Note: the PDK is modified. The flow below ran on ASAP7 with modified .lib files, in which the cells' delays, pin capacitances and power were randomly rescaled. The results are therefore not those of the original ASAP7. The other PDK files (.lef, .gds, wire RC) are unchanged.

===== config.mk =====
export PLATFORM = asap7
export DESIGN_NAME = dram_word_assembler
export DESIGN_NICKNAME = d
export VERILOG_FILES = /design/src/rtl/dram_word_assembler_pkg.sv /design/src/rtl/dram_word_assembler_packer.sv /design/src/rtl/dram_word_assembler.sv
export SDC_FILE = /design/constraint.sdc
export NUM_CORES = 1
export LEC_CHECK = 0
export BC_NLDM_LIB_FILES = /design/modified/asap7sc7p5t_AO_RVT_FF_nldm_211120.lib /design/modified/asap7sc7p5t_INVBUF_RVT_FF_nldm_220122.lib /design/modified/asap7sc7p5t_OA_RVT_FF_nldm_211120.lib /design/modified/asap7sc7p5t_SIMPLE_RVT_FF_nldm_211120.lib /design/modified/asap7sc7p5t_SEQ_RVT_FF_nldm_220123.lib
export BUFFER_PORTS_ARGS = -buffer_cell BUFx2_ASAP7_75t_R
export CAP_MARGIN = 25
export CORE_AREA = 1 1 27 20.7
export CORNER = BC
export DETAILED_ROUTE_END_ITERATION = 16
export DIE_AREA = 0 0 28 21.7
export PLACE_DENSITY = 0.48
export REMOVE_ABC_BUFFERS = 1
export SYNTH_ARGS = -nofsm -noshare
export SYNTH_HDL_FRONTEND = slang
export SYNTH_SLANG_ARGS = --single-unit

===== constraint.sdc =====
# times in ps, capacitances in fF
create_clock -name clk_i -period 320 [get_ports clk_i]
set_input_delay 48 -clock clk_i [delete_from_list [all_inputs] [get_ports clk_i]]
set_output_delay 48 -clock clk_i [all_outputs]
set_load 2 [all_outputs]

===== src/rtl/dram_word_assembler_pkg.sv =====
// Shared encodings and sizing helpers for the DRAM word assembler.
// Holds the target-select and FSM state encodings plus constant functions
// that derive each target's word width and beats-per-word.
package dram_word_assembler_pkg;

  // Target-select encoding, also the bit index into the one-hot write strobe.
  typedef enum logic [1:0] {
    TGT_PARAM  = 2'd0,
    TGT_WEIGHT = 2'd1,
    TGT_SIGNAL = 2'd2,
    TGT_INPUT  = 2'd3
  } target_e;

  typedef enum logic [1:0] {
    ST_IDLE    = 2'd0,
    ST_COLLECT = 2'd1,
    ST_WRITE   = 2'd2,
    ST_DONE    = 2'd3
  } state_e;

  function automatic int unsigned ceil_div(input int unsigned num,
                                           input int unsigned den);
    return (num + den - 1) / den;
  endfunction

  // Full-word width of each on-chip target.
  function automatic int unsigned target_width(input target_e     tgt,
                                               input int unsigned input_w,
                                               input int unsigned weight_w,
                                               input int unsigned signal_w,
                                               input int unsigned param_w);
    int unsigned w;
    w = param_w;
    case (tgt)
      TGT_PARAM:  w = param_w;
      TGT_WEIGHT: w = weight_w;
      TGT_SIGNAL: w = signal_w;
      TGT_INPUT:  w = input_w;
      default:    w = param_w;
    endcase
    return w;
  endfunction

  // Number of DRAM beats needed to fill one word of the given width.
  function automatic int unsigned beats_for(input int unsigned width,
                                            input int unsigned beat_w);
    return ceil_div(width, beat_w);
  endfunction

endpackage


===== src/rtl/dram_word_assembler_packer.sv =====
// word_shift_packer: drops each accepted DRAM beat into its slot of the
// assembled word, masks off bits beyond the target width and clears the
// word between transfers or after it has been written.
module word_shift_packer #(
  parameter int unsigned DATA_WIDTH = 32,
  parameter int unsigned PACK_WIDTH = 128,
  parameter int unsigned MAX_BEATS  = 4,
  parameter int unsigned CNT_WIDTH  = 3
) (
  input  logic                  clk,
  input  logic                  rst_n,
  input  logic                  clear,
  input  logic                  load,
  input  logic [CNT_WIDTH-1:0]  slot,
  input  logic [DATA_WIDTH-1:0] beat_data,
  input  logic [PACK_WIDTH-1:0] mask,
  output logic [PACK_WIDTH-1:0] pack
);

  localparam int unsigned EXT_WIDTH = MAX_BEATS * DATA_WIDTH;

  logic [PACK_WIDTH-1:0] pack_q;
  logic [EXT_WIDTH-1:0]  inserted;

  // Current word with the incoming beat written into its slot.
  always_comb begin
    // NOTE: every always_comb output gets a default first so no path leaves it unassigned and infers a latch.
    inserted                   = '0;
    inserted[PACK_WIDTH-1:0]   = pack_q;
    inserted[slot*DATA_WIDTH +: DATA_WIDTH] = beat_data;
  end

  // Word register: clear wins over load so a flushed beat is discarded.
  always_ff @(posedge clk or negedge rst_n) begin
    // NOTE: this is a single small register, not a memory array, so it is reset to give a clean all-zero output.
    if (!rst_n) begin
      pack_q <= '0;
    end else if (clear) begin
      // NOTE: sequential state uses non-blocking assignments so every flop samples pre-edge values.
      pack_q <= '0;
    end else if (load) begin
      pack_q <= inserted[PACK_WIDTH-1:0] & mask;
    end
  end

  assign pack = pack_q;

endmodule


===== src/rtl/dram_word_assembler.sv =====
// dram_word_assembler: gathers DRAM read beats into full-width words for the
// selected on-chip target, strobes that target's write enable and address,
// and pulses bram_ready_o when the requested word count has been written.
// Build option DRAM_ASSEMBLER_MSB_FIRST_EN: first beat lands in the most
// significant slot of the target-width field instead of the LSBs.
module dram_word_assembler
  import dram_word_assembler_pkg::*;
#(
  parameter int unsigned DATA_IN_DRAM_WIDTH = 32,
  parameter int unsigned N_ROWS_ARRAY       = 16,
  parameter int unsigned I_WIDTH            = 8,
  parameter int unsigned F_WIDTH            = 8,
  parameter int unsigned ROM_SIG_WIDTH      = 100,
  parameter int unsigned PARAMETERS_WIDTH   = 50,
  parameter int unsigned WR_ADDR_WIDTH      = 16,
  parameter int unsigned PACK_WIDTH         = 128
) (
  input  logic                          clk_i,
  input  logic                          general_rst_n_i,
  input  logic                          start_i,
  input  logic [1:0]                    target_sel_i,
  input  logic [WR_ADDR_WIDTH-1:0]      n_words_i,
  input  logic                          flush_i,
  input  logic [DATA_IN_DRAM_WIDTH-1:0] dram_data_i,
  input  logic                          dram_valid_i,
  output logic                          dram_ready_o,
  output logic [PACK_WIDTH-1:0]         pack_data_o,
  output logic [3:0]                    wr_en_o,
  output logic [WR_ADDR_WIDTH-1:0]      wr_addr_o,
  output logic                          busy_o,
  output logic                          bram_ready_o
);

  localparam int unsigned W_INPUT  = I_WIDTH * N_ROWS_ARRAY;
  localparam int unsigned W_WEIGHT = F_WIDTH * N_ROWS_ARRAY;

  localparam int unsigned W_PARAM_T  = target_width(TGT_PARAM,  W_INPUT, W_WEIGHT, ROM_SIG_WIDTH, PARAMETERS_WIDTH);
  localparam int unsigned W_WEIGHT_T = target_width(TGT_WEIGHT, W_INPUT, W_WEIGHT, ROM_SIG_WIDTH, PARAMETERS_WIDTH);
  localparam int unsigned W_SIGNAL_T = target_width(TGT_SIGNAL, W_INPUT, W_WEIGHT, ROM_SIG_WIDTH, PARAMETERS_WIDTH);
  localparam int unsigned W_INPUT_T  = target_width(TGT_INPUT,  W_INPUT, W_WEIGHT, ROM_SIG_WIDTH, PARAMETERS_WIDTH);

  localparam int unsigned MAX_BEATS = ceil_div(PACK_WIDTH, DATA_IN_DRAM_WIDTH);
  localparam int unsigned CNT_W     = $clog2(MAX_BEATS + 1);

  localparam logic [CNT_W-1:0] BEATS_PARAM  = CNT_W'(beats_for(W_PARAM_T,  DATA_IN_DRAM_WIDTH));
  localparam logic [CNT_W-1:0] BEATS_WEIGHT = CNT_W'(beats_for(W_WEIGHT_T, DATA_IN_DRAM_WIDTH));
  localparam logic [CNT_W-1:0] BEATS_SIGNAL = CNT_W'(beats_for(W_SIGNAL_T, DATA_IN_DRAM_WIDTH));
  localparam logic [CNT_W-1:0] BEATS_INPUT  = CNT_W'(beats_for(W_INPUT_T,  DATA_IN_DRAM_WIDTH));

  localparam logic [PACK_WIDTH-1:0] MASK_PARAM  = {PACK_WIDTH{1'b1}} >> (PACK_WIDTH - W_PARAM_T);
  localparam logic [PACK_WIDTH-1:0] MASK_WEIGHT = {PACK_WIDTH{1'b1}} >> (PACK_WIDTH - W_WEIGHT_T);
  localparam logic [PACK_WIDTH-1:0] MASK_SIGNAL = {PACK_WIDTH{1'b1}} >> (PACK_WIDTH - W_SIGNAL_T);
  localparam logic [PACK_WIDTH-1:0] MASK_INPUT  = {PACK_WIDTH{1'b1}} >> (PACK_WIDTH - W_INPUT_T);

  localparam logic [WR_ADDR_WIDTH-1:0] ADDR_MAX = {WR_ADDR_WIDTH{1'b1}};

  state_e                   state_q, state_d;
  target_e                  target_q;
  logic [WR_ADDR_WIDTH-1:0] n_words_q;
  logic [WR_ADDR_WIDTH-1:0] addr_q;
  logic [CNT_W-1:0]         beat_q;
  logic [CNT_W-1:0]         beats_cur;
  logic [PACK_WIDTH-1:0]    mask_cur;
  logic [CNT_W-1:0]         slot;
  logic                     accept;
  logic                     last_beat;
  logic                     word_last;
  logic                     pack_clear;

  // Beats-per-word and width mask of the latched target.
  always_comb begin
    beats_cur = BEATS_PARAM;
    mask_cur  = MASK_PARAM;
    case (target_q)
      TGT_PARAM:  begin beats_cur = BEATS_PARAM;  mask_cur = MASK_PARAM;  end
      TGT_WEIGHT: begin beats_cur = BEATS_WEIGHT; mask_cur = MASK_WEIGHT; end
      TGT_SIGNAL: begin beats_cur = BEATS_SIGNAL; mask_cur = MASK_SIGNAL; end
      TGT_INPUT:  begin beats_cur = BEATS_INPUT;  mask_cur = MASK_INPUT;  end
      default:    begin beats_cur = BEATS_PARAM;  mask_cur = MASK_PARAM;  end
    endcase
  end

  assign accept     = (state_q == ST_COLLECT) && dram_valid_i;
  assign last_beat  = (beat_q == beats_cur - CNT_W'(1));
  // The address counter restarts at zero each transfer, so it doubles as the word index.
  assign word_last  = (addr_q == n_words_q - WR_ADDR_WIDTH'(1)) || (addr_q == ADDR_MAX);
  assign pack_clear = flush_i || (state_q == ST_WRITE) || ((state_q == ST_IDLE) && start_i);

`ifdef DRAM_ASSEMBLER_MSB_FIRST_EN
  assign slot = beats_cur - CNT_W'(1) - beat_q;
`else
  assign slot = beat_q;
`endif

  word_shift_packer #(
    .DATA_WIDTH (DATA_IN_DRAM_WIDTH),
    .PACK_WIDTH (PACK_WIDTH),
    .MAX_BEATS  (MAX_BEATS),
    .CNT_WIDTH  (CNT_W)
  ) u_packer (
    .clk       (clk_i),
    .rst_n     (general_rst_n_i),
    .clear     (pack_clear),
    .load      (accept),
    .slot      (slot),
    .beat_data (dram_data_i),
    .mask      (mask_cur),
    .pack      (pack_data_o)
  );

  // FSM state register.
  always_ff @(posedge clk_i or negedge general_rst_n_i) begin
    if (!general_rst_n_i) state_q <= ST_IDLE;
    else                  state_q <= state_d;
  end

  // Next state and control outputs; flush overrides any strobe and forces IDLE.
  always_comb begin
    state_d      = state_q;
    dram_ready_o = 1'b0;
    wr_en_o      = 4'b0000;
    bram_ready_o = 1'b0;
    busy_o       = 1'b1;
    case (state_q)
      ST_IDLE: begin
        busy_o = 1'b0;
        if (start_i) state_d = (n_words_i == '0) ? ST_DONE : ST_COLLECT;
      end
      ST_COLLECT: begin
        dram_ready_o = 1'b1;
        if (accept && last_beat) state_d = ST_WRITE;
      end
      ST_WRITE: begin
        wr_en_o = 4'b0001 << target_q;
        state_d = word_last ? ST_DONE : ST_COLLECT;
      end
      ST_DONE: begin
        bram_ready_o = 1'b1;
        state_d      = ST_IDLE;
      end
      default: state_d = ST_IDLE;
    endcase
    if (flush_i) begin
      state_d      = ST_IDLE;
      wr_en_o      = 4'b0000;
      bram_ready_o = 1'b0;
    end
  end

  // Transfer context: latched target/count, beat counter and saturating address.
  always_ff @(posedge clk_i or negedge general_rst_n_i) begin
    if (!general_rst_n_i) begin
      target_q  <= TGT_PARAM;
      n_words_q <= '0;
      addr_q    <= '0;
      beat_q    <= '0;
    end else if (flush_i) begin
      beat_q <= '0;
    end else begin
      case (state_q)
        ST_IDLE: begin
          if (start_i) begin
            target_q  <= target_e'(target_sel_i);
            n_words_q <= n_words_i;
            addr_q    <= '0;
            beat_q    <= '0;
          end
        end
        ST_COLLECT: begin
          if (accept) beat_q <= beat_q + CNT_W'(1);
        end
        ST_WRITE: begin
          beat_q <= '0;
          if (addr_q != ADDR_MAX) addr_q <= addr_q + WR_ADDR_WIDTH'(1);
        end
        default: ;
      endcase
    end
  end

  assign wr_addr_o = addr_q;

endmodule


===== asap7_excerpts/config.mk =====
# Some lines of asap7/config.mk
# A value set with ?= is a default, which the design's own settings replace.
export DONT_USE_CELLS          = *x1p*_ASAP7* *xp*_ASAP7*
export DONT_USE_CELLS          += SDF* ICG*
export IO_PLACER_H             ?= M4
export IO_PLACER_V             ?= M5
export MIN_ROUTING_LAYER       ?= M2
export MIN_CLK_ROUTING_LAYER   ?= M4
export MAX_ROUTING_LAYER       ?= M7

===== asap7_excerpts/tech.lef =====
# Some lines of asap7/lef/asap7_tech_1x_201209.lef
LAYER M2
  TYPE ROUTING ;
  DIRECTION HORIZONTAL ;
  WIDTH 0.018 ;
  PITCH 0.045 0.036 ;
END M2
LAYER M3
  TYPE ROUTING ;
  DIRECTION VERTICAL ;
  PITCH 0.036 ;
  WIDTH 0.018 ;
END M3
LAYER M4
  TYPE ROUTING ;
  DIRECTION HORIZONTAL ;
  PITCH 0.048 ;
  WIDTH 0.024 ;
END M4
LAYER M5
  TYPE ROUTING ;
  DIRECTION VERTICAL ;
  PITCH 0.048 ;
  WIDTH 0.024 ;
END M5
LAYER M6
  TYPE ROUTING ;
  DIRECTION HORIZONTAL ;
  PITCH 0.064 ;
  WIDTH 0.032 ;
END M6
LAYER M7
  TYPE ROUTING ;
  DIRECTION VERTICAL ;
  PITCH 0.064 ;
  WIDTH 0.032 ;
  TYPE ROUTING ;
  DIRECTION VERTICAL ;
END M7
# Some lines of asap7/lef/asap7sc7p5t_28_R_1x_220121a.lef
SITE asap7sc7p5t
  CLASS CORE ;
  SIZE 0.054 BY 0.270 ;
END asap7sc7p5t

===== asap7_excerpts/setRC.tcl =====
# Some lines of asap7/setRC.tcl
# Resistance in kohm and capacitance in fF, per um of wire. Final timing uses extracted values instead.
set_layer_rc -layer M2 -resistance 4.62311E-02 -capacitance 1.84542E-01
set_layer_rc -layer M3 -resistance 3.63251E-02 -capacitance 1.53955E-01
set_layer_rc -layer M4 -resistance 2.03083E-02 -capacitance 1.89434E-01
set_layer_rc -layer M5 -resistance 1.93005E-02 -capacitance 1.71593E-01
set_layer_rc -layer M6 -resistance 1.18619E-02 -capacitance 1.76146E-01
set_layer_rc -layer M7 -resistance 1.25311E-02 -capacitance 1.47030E-01
set_wire_rc -signal -resistance 3.23151E-02 -capacitance 1.73323E-01
set_wire_rc -clock -resistance 5.13971E-02 -capacitance 1.44549E-01

===== asap7_excerpts/modified/cells.lib =====
/* modified .lib: these are not the original PDK's values */
/* An excerpt, not the whole library; the values are the modified ones that the flow read. It holds,
   for a selection of cell families, the type with the most instances after synthesis. It also
   covers part of the worst setup path after layout. Some of that path's arcs have their delay
   table, with only the index points near the path's slews and loads. The other tables are samples,
   cut to their first index points. Units and nominal conditions, the same in each file, are given
   once. Everything else is left out. */
/* /design/modified/asap7sc7p5t_AO_RVT_FF_nldm_211120.lib (modified) */
library (asap7sc7p5t_AO_RVT_FF_nldm_211120) {
  delay_model : table_lookup;
  capacitive_load_unit (1,ff);
  leakage_power_unit : "1pW";
  time_unit : "1ps";
  voltage_unit : "1V";
  nom_voltage : 0.77;
  lu_table_template (delay_template_7x7_x1) {
    variable_1 : input_net_transition;
    variable_2 : total_output_net_capacitance;
  }
  cell (AO21x1_ASAP7_75t_R) {
    area : 0.08748;
    leakage_power () {
      value : 205.038;
    }
    pin (Y) {
      direction : output;
      function : "(A1 * A2) + (B)";
      max_capacitance : 46.08;
      timing () {
        related_pin : "A1";
        timing_sense : positive_unate;
        timing_type : combinational;
        cell_rise (delay_template_7x7_x1) {
          index_1 ("5, 10");
          index_2 ("0.72, 1.44");
          values ( \
            "13.9052, 16.4704", \
            "14.8953, 17.4647" \
          );
        }
      }
    }
    pin (A1) {
      direction : input;
      capacitance : 0.601408;
    }
    pin (A2) {
      direction : input;
      capacitance : 0.615148;
    }
    pin (B) {
      direction : input;
      capacitance : 0.615429;
    }
  }
}
/* /design/modified/asap7sc7p5t_INVBUF_RVT_FF_nldm_220122.lib (modified) */
library (asap7sc7p5t_INVBUF_RVT_FF_nldm_211120) {
  lu_table_template (delay_template_7x7_x1) {
    variable_1 : input_net_transition;
    variable_2 : total_output_net_capacitance;
  }
  power_lut_template (power_template_7x7_x1) {
    variable_1 : input_transition_time;
    variable_2 : total_output_net_capacitance;
  }
  cell (BUFx2_ASAP7_75t_R) {
    area : 0.0729;
    leakage_power () {
      value : 166.999;
    }
    pin (Y) {
      direction : output;
      function : "A";
      max_capacitance : 92.16;
      timing () {
        related_pin : "A";
        timing_sense : positive_unate;
        timing_type : combinational;
        cell_rise (delay_template_7x7_x1) {
          index_1 ("5, 10");
          index_2 ("1.44, 2.88, 5.76");
          values ( \
            "13.4747, 15.9031, 20.2092", \
            "15.0938, 17.516, 21.8248" \
          );
        }
      }
      internal_power () {
        related_pin : "A";
        rise_power (power_template_7x7_x1) {
          index_1 ("5, 10");
          index_2 ("1.44, 2.88, 5.76");
          values ( \
            "0.153209, 0.160201, 0.167621", \
            "0.148623, 0.154711, 0.161775" \
          );
        }
      }
    }
    pin (A) {
      direction : input;
      capacitance : 0.600124;
    }
  }
  cell (INVx1_ASAP7_75t_R) {
    area : 0.04374;
    leakage_power () {
      value : 64.5801;
    }
    pin (Y) {
      direction : output;
      function : "!A";
      max_capacitance : 46.08;
      timing () {
        related_pin : "A";
        timing_sense : negative_unate;
        timing_type : combinational;
        cell_rise (delay_template_7x7_x1) {
          index_1 ("5, 10");
          index_2 ("0.72, 1.44");
          values ( \
            "3.86104, 5.32916", \
            "4.9598, 6.57931" \
          );
        }
      }
    }
    pin (A) {
      direction : input;
      capacitance : 0.704227;
    }
  }
}
/* /design/modified/asap7sc7p5t_OA_RVT_FF_nldm_211120.lib (modified) */
library (asap7sc7p5t_OA_RVT_FF_nldm_211120) {
  lu_table_template (delay_template_7x7_x1) {
    variable_1 : input_net_transition;
    variable_2 : total_output_net_capacitance;
  }
  power_lut_template (power_template_7x7_x1) {
    variable_1 : input_transition_time;
    variable_2 : total_output_net_capacitance;
  }
  cell (OA211x2_ASAP7_75t_R) {
    area : 0.11664;
    leakage_power () {
      value : 250.504;
    }
    pin (Y) {
      direction : output;
      function : "(A1 * B * C) + (A2 * B * C)";
      max_capacitance : 92.16;
      timing () {
        related_pin : "A1";
        timing_sense : positive_unate;
        timing_type : combinational;
        cell_rise (delay_template_7x7_x1) {
          index_1 ("5, 10, 20");
          index_2 ("1.44, 2.88, 5.76");
          values ( \
            "14.7128, 16.9051, 20.5258", \
            "15.7918, 17.9113, 21.5494", \
            "17.8692, 20.0401, 23.6646" \
          );
        }
      }
      internal_power () {
        related_pin : "C";
        when : "(!A1 * A2 * B)";
        rise_power (power_template_7x7_x1) {
          index_1 ("5, 10, 20");
          index_2 ("1.44, 2.88");
          values ( \
            "0.22494, 0.23082", \
            "0.222854, 0.228535", \
            "0.220265, 0.225065" \
          );
        }
      }
    }
    pin (A1) {
      direction : input;
      capacitance : 0.373405;
    }
    pin (A2) {
      direction : input;
      capacitance : 0.393589;
    }
    pin (B) {
      direction : input;
      capacitance : 0.301542;
    }
    pin (C) {
      direction : input;
      capacitance : 0.30861;
    }
  }
}
/* /design/modified/asap7sc7p5t_SIMPLE_RVT_FF_nldm_211120.lib (modified) */
library (asap7sc7p5t_SIMPLE_RVT_FF_nldm_250407) {
  lu_table_template (delay_template_7x7) {
    variable_1 : input_net_transition;
    variable_2 : total_output_net_capacitance;
  }
  cell (AND2x4_ASAP7_75t_R) {
    area : 0.1458;
    pin (Y) {
      direction : output;
      function : "(A * B)";
      max_capacitance : 184.32;
      timing () {
        related_pin : "B";
        timing_sense : positive_unate;
        timing_type : combinational;
        cell_rise (delay_template_7x7) {
          index_1 ("10, 20, 40");
          index_2 ("2.88, 5.76");
          values ( \
            "15.5063, 17.9984", \
            "18.0845, 20.5913", \
            "21.4356, 23.9774" \
          );
        }
      }
    }
    pin (A) {
      direction : input;
      capacitance : 1.17342;
    }
    pin (B) {
      direction : input;
      capacitance : 1.13079;
    }
  }
  cell (AND3x1_ASAP7_75t_R) {
    area : 0.08748;
    cell_leakage_power : 130.254;
    leakage_power () {
      value : 130.254;
    }
    pin (Y) {
      direction : output;
      function : "(A * B * C)";
      max_capacitance : 46.08;
    }
    pin (A) {
      direction : input;
      capacitance : 0.679455;
    }
    pin (B) {
      direction : input;
      capacitance : 0.636945;
    }
    pin (C) {
      direction : input;
      capacitance : 0.671234;
    }
  }
  cell (NAND2x1_ASAP7_75t_R) {
    area : 0.08748;
    cell_leakage_power : 167.222;
    leakage_power () {
      value : 167.222;
    }
    pin (Y) {
      direction : output;
      function : "(!A) + (!B)";
      max_capacitance : 46.08;
      timing () {
        related_pin : "A";
        timing_sense : negative_unate;
        timing_type : combinational;
        cell_rise (delay_template_7x7) {
          index_1 ("5, 10, 20");
          index_2 ("0.72, 1.44");
          values ( \
            "6.2815, 7.90333", \
            "7.60912, 9.24064", \
            "9.95838, 11.8996" \
          );
        }
      }
    }
    pin (A) {
      direction : input;
      capacitance : 0.766076;
    }
    pin (B) {
      direction : input;
      capacitance : 0.76719;
    }
  }
  cell (NOR2x1_ASAP7_75t_R) {
    area : 0.08748;
    cell_leakage_power : 93.122;
    leakage_power () {
      value : 93.122;
    }
    pin (Y) {
      direction : output;
      function : "(!A * !B)";
      max_capacitance : 46.08;
      timing () {
        related_pin : "A";
        timing_sense : negative_unate;
        timing_type : combinational;
        cell_rise (delay_template_7x7) {
          index_1 ("5, 10, 20");
          index_2 ("0.72, 1.44, 2.88");
          values ( \
            "6.38392, 8.16131, 11.6376", \
            "7.53061, 9.36473, 12.8585", \
            "9.00791, 11.1947, 15.0768" \
          );
        }
      }
    }
    pin (A) {
      direction : input;
      capacitance : 1.1657;
    }
    pin (B) {
      direction : input;
      capacitance : 1.18148;
    }
  }
  cell (OR3x1_ASAP7_75t_R) {
    area : 0.08748;
    cell_leakage_power : 155.806;
    leakage_power () {
      value : 155.806;
    }
    pin (Y) {
      direction : output;
      function : "(A) + (B) + (C)";
      max_capacitance : 46.08;
    }
    pin (A) {
      direction : input;
      capacitance : 0.53603;
    }
    pin (B) {
      direction : input;
      capacitance : 0.502813;
    }
    pin (C) {
      direction : input;
      capacitance : 0.52994;
    }
  }
  cell (OR4x2_ASAP7_75t_R) {
    area : 0.11664;
    pin (Y) {
      direction : output;
      function : "(A) + (B) + (C) + (D)";
      max_capacitance : 92.16;
      timing () {
        related_pin : "D";
        timing_sense : positive_unate;
        timing_type : combinational;
        cell_fall (delay_template_7x7) {
          index_1 ("10, 20, 40");
          index_2 ("1.44, 2.88, 5.76, 11.52");
          values ( \
            "42.4591, 46.7529, 53.6175, 64.8661", \
            "44.3802, 48.6719, 55.5414, 66.7985", \
            "47.8314, 52.1212, 58.9974, 70.2725" \
          );
        }
      }
    }
    pin (A) {
      direction : input;
      capacitance : 0.538701;
    }
    pin (B) {
      direction : input;
      capacitance : 0.503455;
    }
    pin (C) {
      direction : input;
      capacitance : 0.50158;
    }
    pin (D) {
      direction : input;
      capacitance : 0.516366;
    }
  }
  cell (TIEHIx1_ASAP7_75t_R) {
    area : 0.04374;
    cell_leakage_power : 1.17619;
    leakage_power () {
      value : 1.17619;
    }
    pin (H) {
      direction : output;
      function : "1";
    }
  }
  cell (XNOR2x1_ASAP7_75t_R) {
    area : 0.17496;
    pin (Y) {
      direction : output;
      function : "(A * B) + (!A * !B)";
      max_capacitance : 46.08;
      timing () {
        related_pin : "B";
        timing_sense : non_unate;
        timing_type : combinational;
        cell_rise (delay_template_7x7) {
          index_1 ("10, 20, 40");
          index_2 ("0.72, 1.44, 2.88");
          values ( \
            "9.82816, 12.0074, 16.264", \
            "11.8455, 14.3893, 18.9637", \
            "14.8562, 17.9034, 23.2347" \
          );
        }
      }
    }
    pin (A) {
      direction : input;
      capacitance : 1.44585;
    }
    pin (B) {
      direction : input;
      capacitance : 1.46135;
    }
  }
  cell (XNOR2x2_ASAP7_75t_R) {
    area : 0.16038;
    cell_leakage_power : 347.321;
    leakage_power () {
      value : 347.321;
    }
    pin (Y) {
      direction : output;
      function : "(A * B) + (!A * !B)";
      max_capacitance : 92.16;
    }
    pin (A) {
      direction : input;
      capacitance : 0.930726;
    }
    pin (B) {
      direction : input;
      capacitance : 0.872332;
    }
  }
}
/* /design/modified/asap7sc7p5t_SEQ_RVT_FF_nldm_220123.lib (modified) */
library (asap7sc7p5t_SEQ_RVT_FF_nldm_220123) {
  lu_table_template (delay_template_7x7) {
    variable_1 : input_net_transition;
    variable_2 : total_output_net_capacitance;
  }
  power_lut_template (passive_power_template_7x1) {
    variable_1 : input_transition_time;
  }
  cell (DFFASRHQNx1_ASAP7_75t_R) {
    area : 0.37908;
    leakage_power () {
      value : 326.047;
    }
    pin (QN) {
      direction : output;
      function : "IQN";
      max_capacitance : 46.08;
      timing () {
        related_pin : "CLK";
        timing_sense : non_unate;
        timing_type : rising_edge;
        cell_fall (delay_template_7x7) {
          index_1 ("10, 20, 40");
          index_2 ("2.88, 5.76");
          values ( \
            "52.641, 63.1381", \
            "55.698, 66.1957", \
            "60.208, 70.7142" \
          );
        }
      }
    }
    pin (CLK) {
      direction : input;
      capacitance : 0.523278;
      internal_power () {
        when : "(!D * !RESETN * !SETN * !QN)";
        rise_power (passive_power_template_7x1) {
          index_1 ("5, 10");
          values ( \
            "0.21408, 0.210982" \
          );
        }
      }
    }
    pin (D) {
      direction : input;
      capacitance : 0.648366;
    }
    pin (RESETN) {
      direction : input;
      capacitance : 0.835025;
    }
    pin (SETN) {
      direction : input;
      capacitance : 1.21104;
    }
    ff (IQN,IQNN) {
      clear : "!SETN";
      clocked_on : "CLK";
      next_state : "!D";
      preset : "!RESETN";
    }
  }
}

Results with the modified .lib:
# Word-level counts from Yosys, hierarchy flattened

Cells that the tools add are included.

Bits in registers: 167
Word-level logic and storage cells: 73

Add/subtract/negate cells: 5
Equality and inequality tests: 15
Shift operators: 3
Multiplexer cells: 24
Bitwise gates (word level): 2
Reductions and logical operators: 18

Operators with widths:

| operator                    | number |
|---|---|
| $pmux W128 S3               | 1 |
| $mux W128                   | 2 |
| $and A128 B128 Y128         | 1 |
| $bwmux W128                 | 1 |
| $shift A32 B34 Y128 const A | 1 |
| $shiftx A32 B34 Y128        | 1 |
| $neg A8 Y34                 | 1 |
| $mux W16                    | 2 |
| $pmux W16 S2                | 1 |
| $add A16 B1 Y16 const B     | 1 |
| $eq A16 B16 Y1              | 1 |
| $eq A16 B16 Y1 const B      | 1 |
| $logic_not A16 Y1           | 1 |
| $ne A16 B16 Y1 const B      | 1 |
| $sub A16 B1 Y16 const B     | 1 |
| $mux W2                     | 5 |
| $mux W3                     | 3 |
| $pmux W3 S3                 | 1 |
| $eq A2 B2 Y1 const B        | 4 |
| $mux W4                     | 2 |
| $pmux W2 S4                 | 1 |
| $ne A3 B3 Y1 const B        | 2 |
| $pmux W3 S2                 | 1 |
| $reduce_and A3 Y1           | 2 |
| other kinds (19)            | 29 |

# Longest topological paths before layout

Depth after elaboration: 9
Depth in mapped cells: 10
Gate-level depth less buffers: 6

# Cells and area by module

A second synthesis with hierarchy kept.

Cells, all modules: 1112
Area, all modules: 151.763 um^2

By module, submodules not included:

| module              | instances | cells each | area each (um^2) | sequential area each (um^2) |
|---|---|---|---|---|
| word_shift_packer   | 1         | 833        | 114.584          | 48.522 |
| dram_word_assembler | 1         | 279        | 37.179           | 14.784 |

# Least setup slack after synthesis

No wires, ideal clock.

Path type: reg-to-reg
Start: register addr_q[2] (netlist: wr_addr_o[2])
End: register addr_q[13] (netlist: wr_addr_o[13])
Library setup time: 15.9 ps
Arrival time: 278.4 ps
Data required time: 304.1 ps
Setup slack: 25.7 ps
Cell stages (with the launch flop): 7
Buffers on the path: 0
Period minus slack after synthesis: 294.3 ps
Path through: DFFASRHQNx1 OR4x2 OR5x1 OR3x2 OR4x2 XNOR2x1 AND2x4

Word-level cells in the longest chain between the ends: 3
Elaborated cells between the ends (all ways): 6

RTL lines:

| item                                              | RTL line                   | RTL |
|---|---|---|
| from (decl)                                       | dram_word_assembler.sv:60  | `logic [WR_ADDR_WIDTH-1:0] addr_q;` |
| from (signal assigned)                            | dram_word_assembler.sv:174 | `if (addr_q != ADDR_MAX) addr_q <= addr_q + WR_ADDR_WIDTH'(1);` |
| $add A16 B1 Y16 or $ne A16 B16 Y1 (tied branches) | dram_word_assembler.sv:174 |  |
| $mux W16 or $ne A2 B1 Y1 (tied branches)          | n/a                        |  |
| $pmux W16 S2 or $reduce_and A4 Y1 (tied branches) | n/a                        |  |

Parallel ways exist; a longest one is shown, timed or not. The select of a mux whose other input is x is not followed.
A chain may end at the register's enable or synchronous reset.

# Worst setup path after layout

Start: register addr_q[3] (netlist: wr_addr_o[3])
End: register addr_q[13] (netlist: wr_addr_o[13])

The elaborated chain is that of the path after synthesis.

# Use of the excerpt's cells after synthesis

Instances and area:

| cell                          | number | area of all instances (um^2) |
|---|---|---|
| BUFx2                         | 178    | 12.976 |
| DFFASRHQNx1                   | 167    | 63.306 |
| INVx1                         | 163    | 7.130 |
| NAND2x1                       | 144    | 12.597 |
| OA211x2                       | 130    | 15.163 |
| AND3x1                        | 27     | 2.362 |
| AO21x1                        | 24     | 2.100 |
| NOR2x1                        | 20     | 1.750 |
| XNOR2x2                       | 14     | 2.245 |
| OR3x1                         | 14     | 1.225 |
| OR4x2                         | 3      | 0.350 |
| XNOR2x1                       | 1      | 0.175 |
| AND2x4                        | 1      | 0.146 |
| TIEHIx1                       | 1      | 0.044 |
| types not in the excerpt (18) | 74     | 8.879 |
| total                         | 961    | 130.447 |

# Worst setup path after layout, arc by arc

With extracted wires. A load is pins plus wire; the timer also models wire resistance, so a delay can differ from the table's value at that load.

Path type: reg-to-reg
Clock arrival at the launching flip-flop: 64.6 ps

Arc by arc:

| cell        | arc     | transitions | input wire delay (ps) | input transition (ps) | fanout | load capacitance (fF) | arc delay (ps) |
|---|---|---|---|---|---|---|---|
| DFFASRHQNx1 | CLK->QN | rise->fall  | 0.0                   | 11.3                  | 4      | 3.41                  | 54.8 |
| OR4x2       | D->Y    | fall->fall  | 0.3                   | 32.9                  | 2      | 1.96                  | 48.0 |
| OR5x1       | D->Y    | fall->fall  | 0.4                   | 17.8                  | 3      | 2.84                  | 54.0 |
| OR3x2       | C->Y    | fall->fall  | 0.6                   | 30.6                  | 4      | 2.81                  | 41.0 |
| OR4x2       | D->Y    | fall->fall  | 0.4                   | 18.4                  | 3      | 3.11                  | 48.9 |
| XNOR2x1     | B->Y    | fall->rise  | 0.1                   | 22.6                  | 1      | 1.23                  | 14.1 |
| AND2x4      | B->Y    | rise->rise  | 0.1                   | 18.0                  | 1      | 0.72                  | 15.7 |

Arrival time: 343.0 ps
Data required time: 366.5 ps
Setup slack: 23.5 ps

Results with the modified .lib:
==> results.toml <==
[outcome]
outcome = "complete, no violations"

[clock_network]
cts_tree = "built"
cts.root.buffer_cell = "BUFx8_ASAP7_75t_R"
clockBufferDepth = 2
clock_latency_at_the_later_pin_of_the_worst_skew_pair_ps = 65
cts-resized-gates = 0
clk_pin_slew_ps = 12
number_of_buffers_created_by_cts = 17
cts.sink_count = 167
htreeDepth = 4

[setup_path]
maximum_fanout_encountered_on_the_critical_timing_path = 4
worst_reg_to_reg_cells = 6
crit_required_ps = 366
critPathLaunchType = "flip-flop"
critical_path.reg2reg.endpoint = "wr_addr_o[13]"
reg2reg_slack_ps = 23
worst-setup-path-type = "flip-flop to flip-flop"
worst_setup_path_end_kind = "flip-flop"
launch_instance_of_the_worst_register_to_register_path = "wr_addr_o[3]"
arrival_ps = 343

[detailed_routing]
vias_per_cell = 6.56
wl_per_cell_um = 2.28
ant_nets = 0
wl_mm = 3.27
drt_pre_antenna_iters = 4
via_count = 9388
route.detailed.drc = 0
initialDrtViolationCount = 215

[die]
die_width_um = 28
die_height_um = 21.7
die_area_um2 = 608
row_count = 72
initial_utilization = 0.258
boundaryPins = 206
core_area_um2 = 505

[logic_synthesis]
yosys_warning_total = 1
syn_area_um2 = 130
ys_async_sr_fraction = 1.00
synth.avg_cell_area_um2 = 0.136
synth_cell_type_count = 32
synth_flop_cell = "DFFASRHQNx1_ASAP7_75t_R"
synth_seq_cells = 167
post_synth_inst_count = 961
ys_seq_area_frac = 0.485

[timing]
finalHoldViolations = 0
clock_skew_after_layout_ps = 5.21
setup_ws_ps = 23.5
post-route-period-util = 0.927
timing.slew.headroom = 0.512
finalSetupViolations = 0
worst_slew_pin_slew_ps = 156
rsz0062_at_grt = "no"
final_max_slew_viol_count = 0
finalWorstPathRequiredPeriod_ps = 297
maxClockFrequency_mhz = 3370

[place]
place_worst_setup_slack_ps = 30.2
buffer_ports.inserted = 205
routabilityCongestion = 0.557
placedInstanceArea_um2 = 147
dp_hpwl_mm = 2.23

[finish]
layout.core_utilization = 0.313
areaGrowthSynthToFinish_pct = 21.2
final_net_count = 1293
drive_above_1_share = 0.390
layout.cells.most_common = "BUFx2_ASAP7_75t_R"
layout_cell_area_excl_fill_um2 = 158
most-common-layout-cells = "250 x BUFx2_ASAP7_75t_R, 167 x DFFASRHQNx1_ASAP7_75t_R, 167 x TIEHIx1_ASAP7_75t_R, 163 x INVx1_ASAP7_75t_R, 144 x NAND2x1_ASAP7_75t_R"
insertedDiodeCount = 0

[global_route]
grt_first_pass_wirelength_mm = 4.92
grt.total_usage = 0.0643
vias_in_the_first_global_route = 8667
global_route.overflow_total = 0
grt_start_max_net_pins = 65

[power_and_ir_drop]
finalPower_mw = 1.44
irDropWorstVdd_mv = 5.17
power_density_nw_per_um2 = 9110
cellLeakagePower_nw = 155

[min_path]
hold_path_class = "input pin to async pin"

[job]
max_cap_violations = 0
==> area by class of cell <==
| type | count | area [um2] |
|---|---|---|
| clock buffer | 22 | 6.09 |
| sequential | 167 | 63.3 |
| timing repair buffer | 270 | 20.3 |
| multi-input combinational | 452 | 47.0 |
| inverter | 163 | 7.13 |
| tie | 167 | 7.30 |
| fill | 2428 | 347 |
| clock inverter | 10 | 1.65 |
| tap | 181 | 5.28 |
==> synthesized netlist by cell type, drive strengths merged (2+ instances only) <==
cell type | number | share of area
NAND2 | 144 | 0.097
OA211 | 130 | 0.12
AOI21 | 3 | 0.0027
INV | 163 | 0.055
DFFASRHQN | 167 | 0.49
OR2 | 8 | 0.0056
OR5 | 7 | 0.0063
AOI211 | 3 | 0.0040
OA21 | 4 | 0.0031
OR3 | 15 | 0.010
BUF | 178 | 0.099
OAI21 | 4 | 0.0036
OR4 | 8 | 0.0066
XNOR2 | 15 | 0.019
AO21 | 24 | 0.016
XOR2 | 10 | 0.012
NOR2 | 20 | 0.013
AO33 | 2 | 0.0022
AND4 | 11 | 0.0086
AND2 | 9 | 0.0065
AND3 | 27 | 0.018
AND5 | 4 | 0.0036
==> cells by family (layout without fill, tap and decap cells) <==
group                     Yosys count  after routing  synth area share
and+or+nand+nor                   255            255             0.178
buffers and inverters             341            465             0.154
other                               1            167          0.000335
DFF                               167            167             0.485
xor gates and xnor gates           25             25            0.0308
AOI/OAI and AO/OA                 172            172             0.152
==> power breakdown <==
| group | switching, mW | internal, mW |
|---|---|---|
| Combinational | 0.166 | 0.127 |
| Clock | 0.387 | 0.391 |
| Sequential | 0.0421 | 0.327 |
| Total | 0.594 | 0.845 |
==> layer usage <==
metal	part of all wire	GRT usage	wire length, um	up-vias
M1	-	-	-	3366
M2	0.45	0.160	1460	5384
M3	0.45	0.118	1480	495
M4	0.064	0.0209	210	143
M5	0.034	0.0178	112	0
M6	0	0	0	0
M7	0	0	0	-
==> worst max-delay path by stage <==
stage / from / endpoint / slack (ps)
after floorplan: state_q[0] / beat_q[2] / -21
after global placement: wr_addr_o[3] / wr_addr_o[13] / 30
after detailed placement: wr_addr_o[3] / wr_addr_o[13] / 30
after CTS: wr_addr_o[3] / wr_addr_o[13] / 24
after global routing: wr_addr_o[3] / wr_addr_o[13] / 18
final: wr_addr_o[3] / wr_addr_o[13] / 23
==> worst max-delay path: stages, from the launching register on <==
cell	delay [ps]
DFFASRHQNx1_ASAP7_75t_R	55
OR4x2_ASAP7_75t_R	48
OR5x1_ASAP7_75t_R	54
OR3x2_ASAP7_75t_R	41
OR4x2_ASAP7_75t_R	49
XNOR2x1_ASAP7_75t_R	14
AND2x4_ASAP7_75t_R	16
==> repair_timing <==
action,CTS,global route
hold buffers,44,0
hold endpoints to repair,157,0
setup buffers,0,0
==> state kept, by name (all words and copies together) (netlist names) <==
signal	count
wr_addr_o	16
target_q	2
n_words_q	16
u_packer.pack	128
beat_q	3
state_q	2
==> through the flow <==
stage	TNS (ps)	std cells	hold WS [ps]
after floorplan	-691	949	29.6
after global placement	0	1356	49.8
after detailed placement	0	1356	49.2
after CTS	0	1432	0.524
after global routing	0	1432	0.593
final	0	1432	3.14
Power figures use the tool's default switching activity.
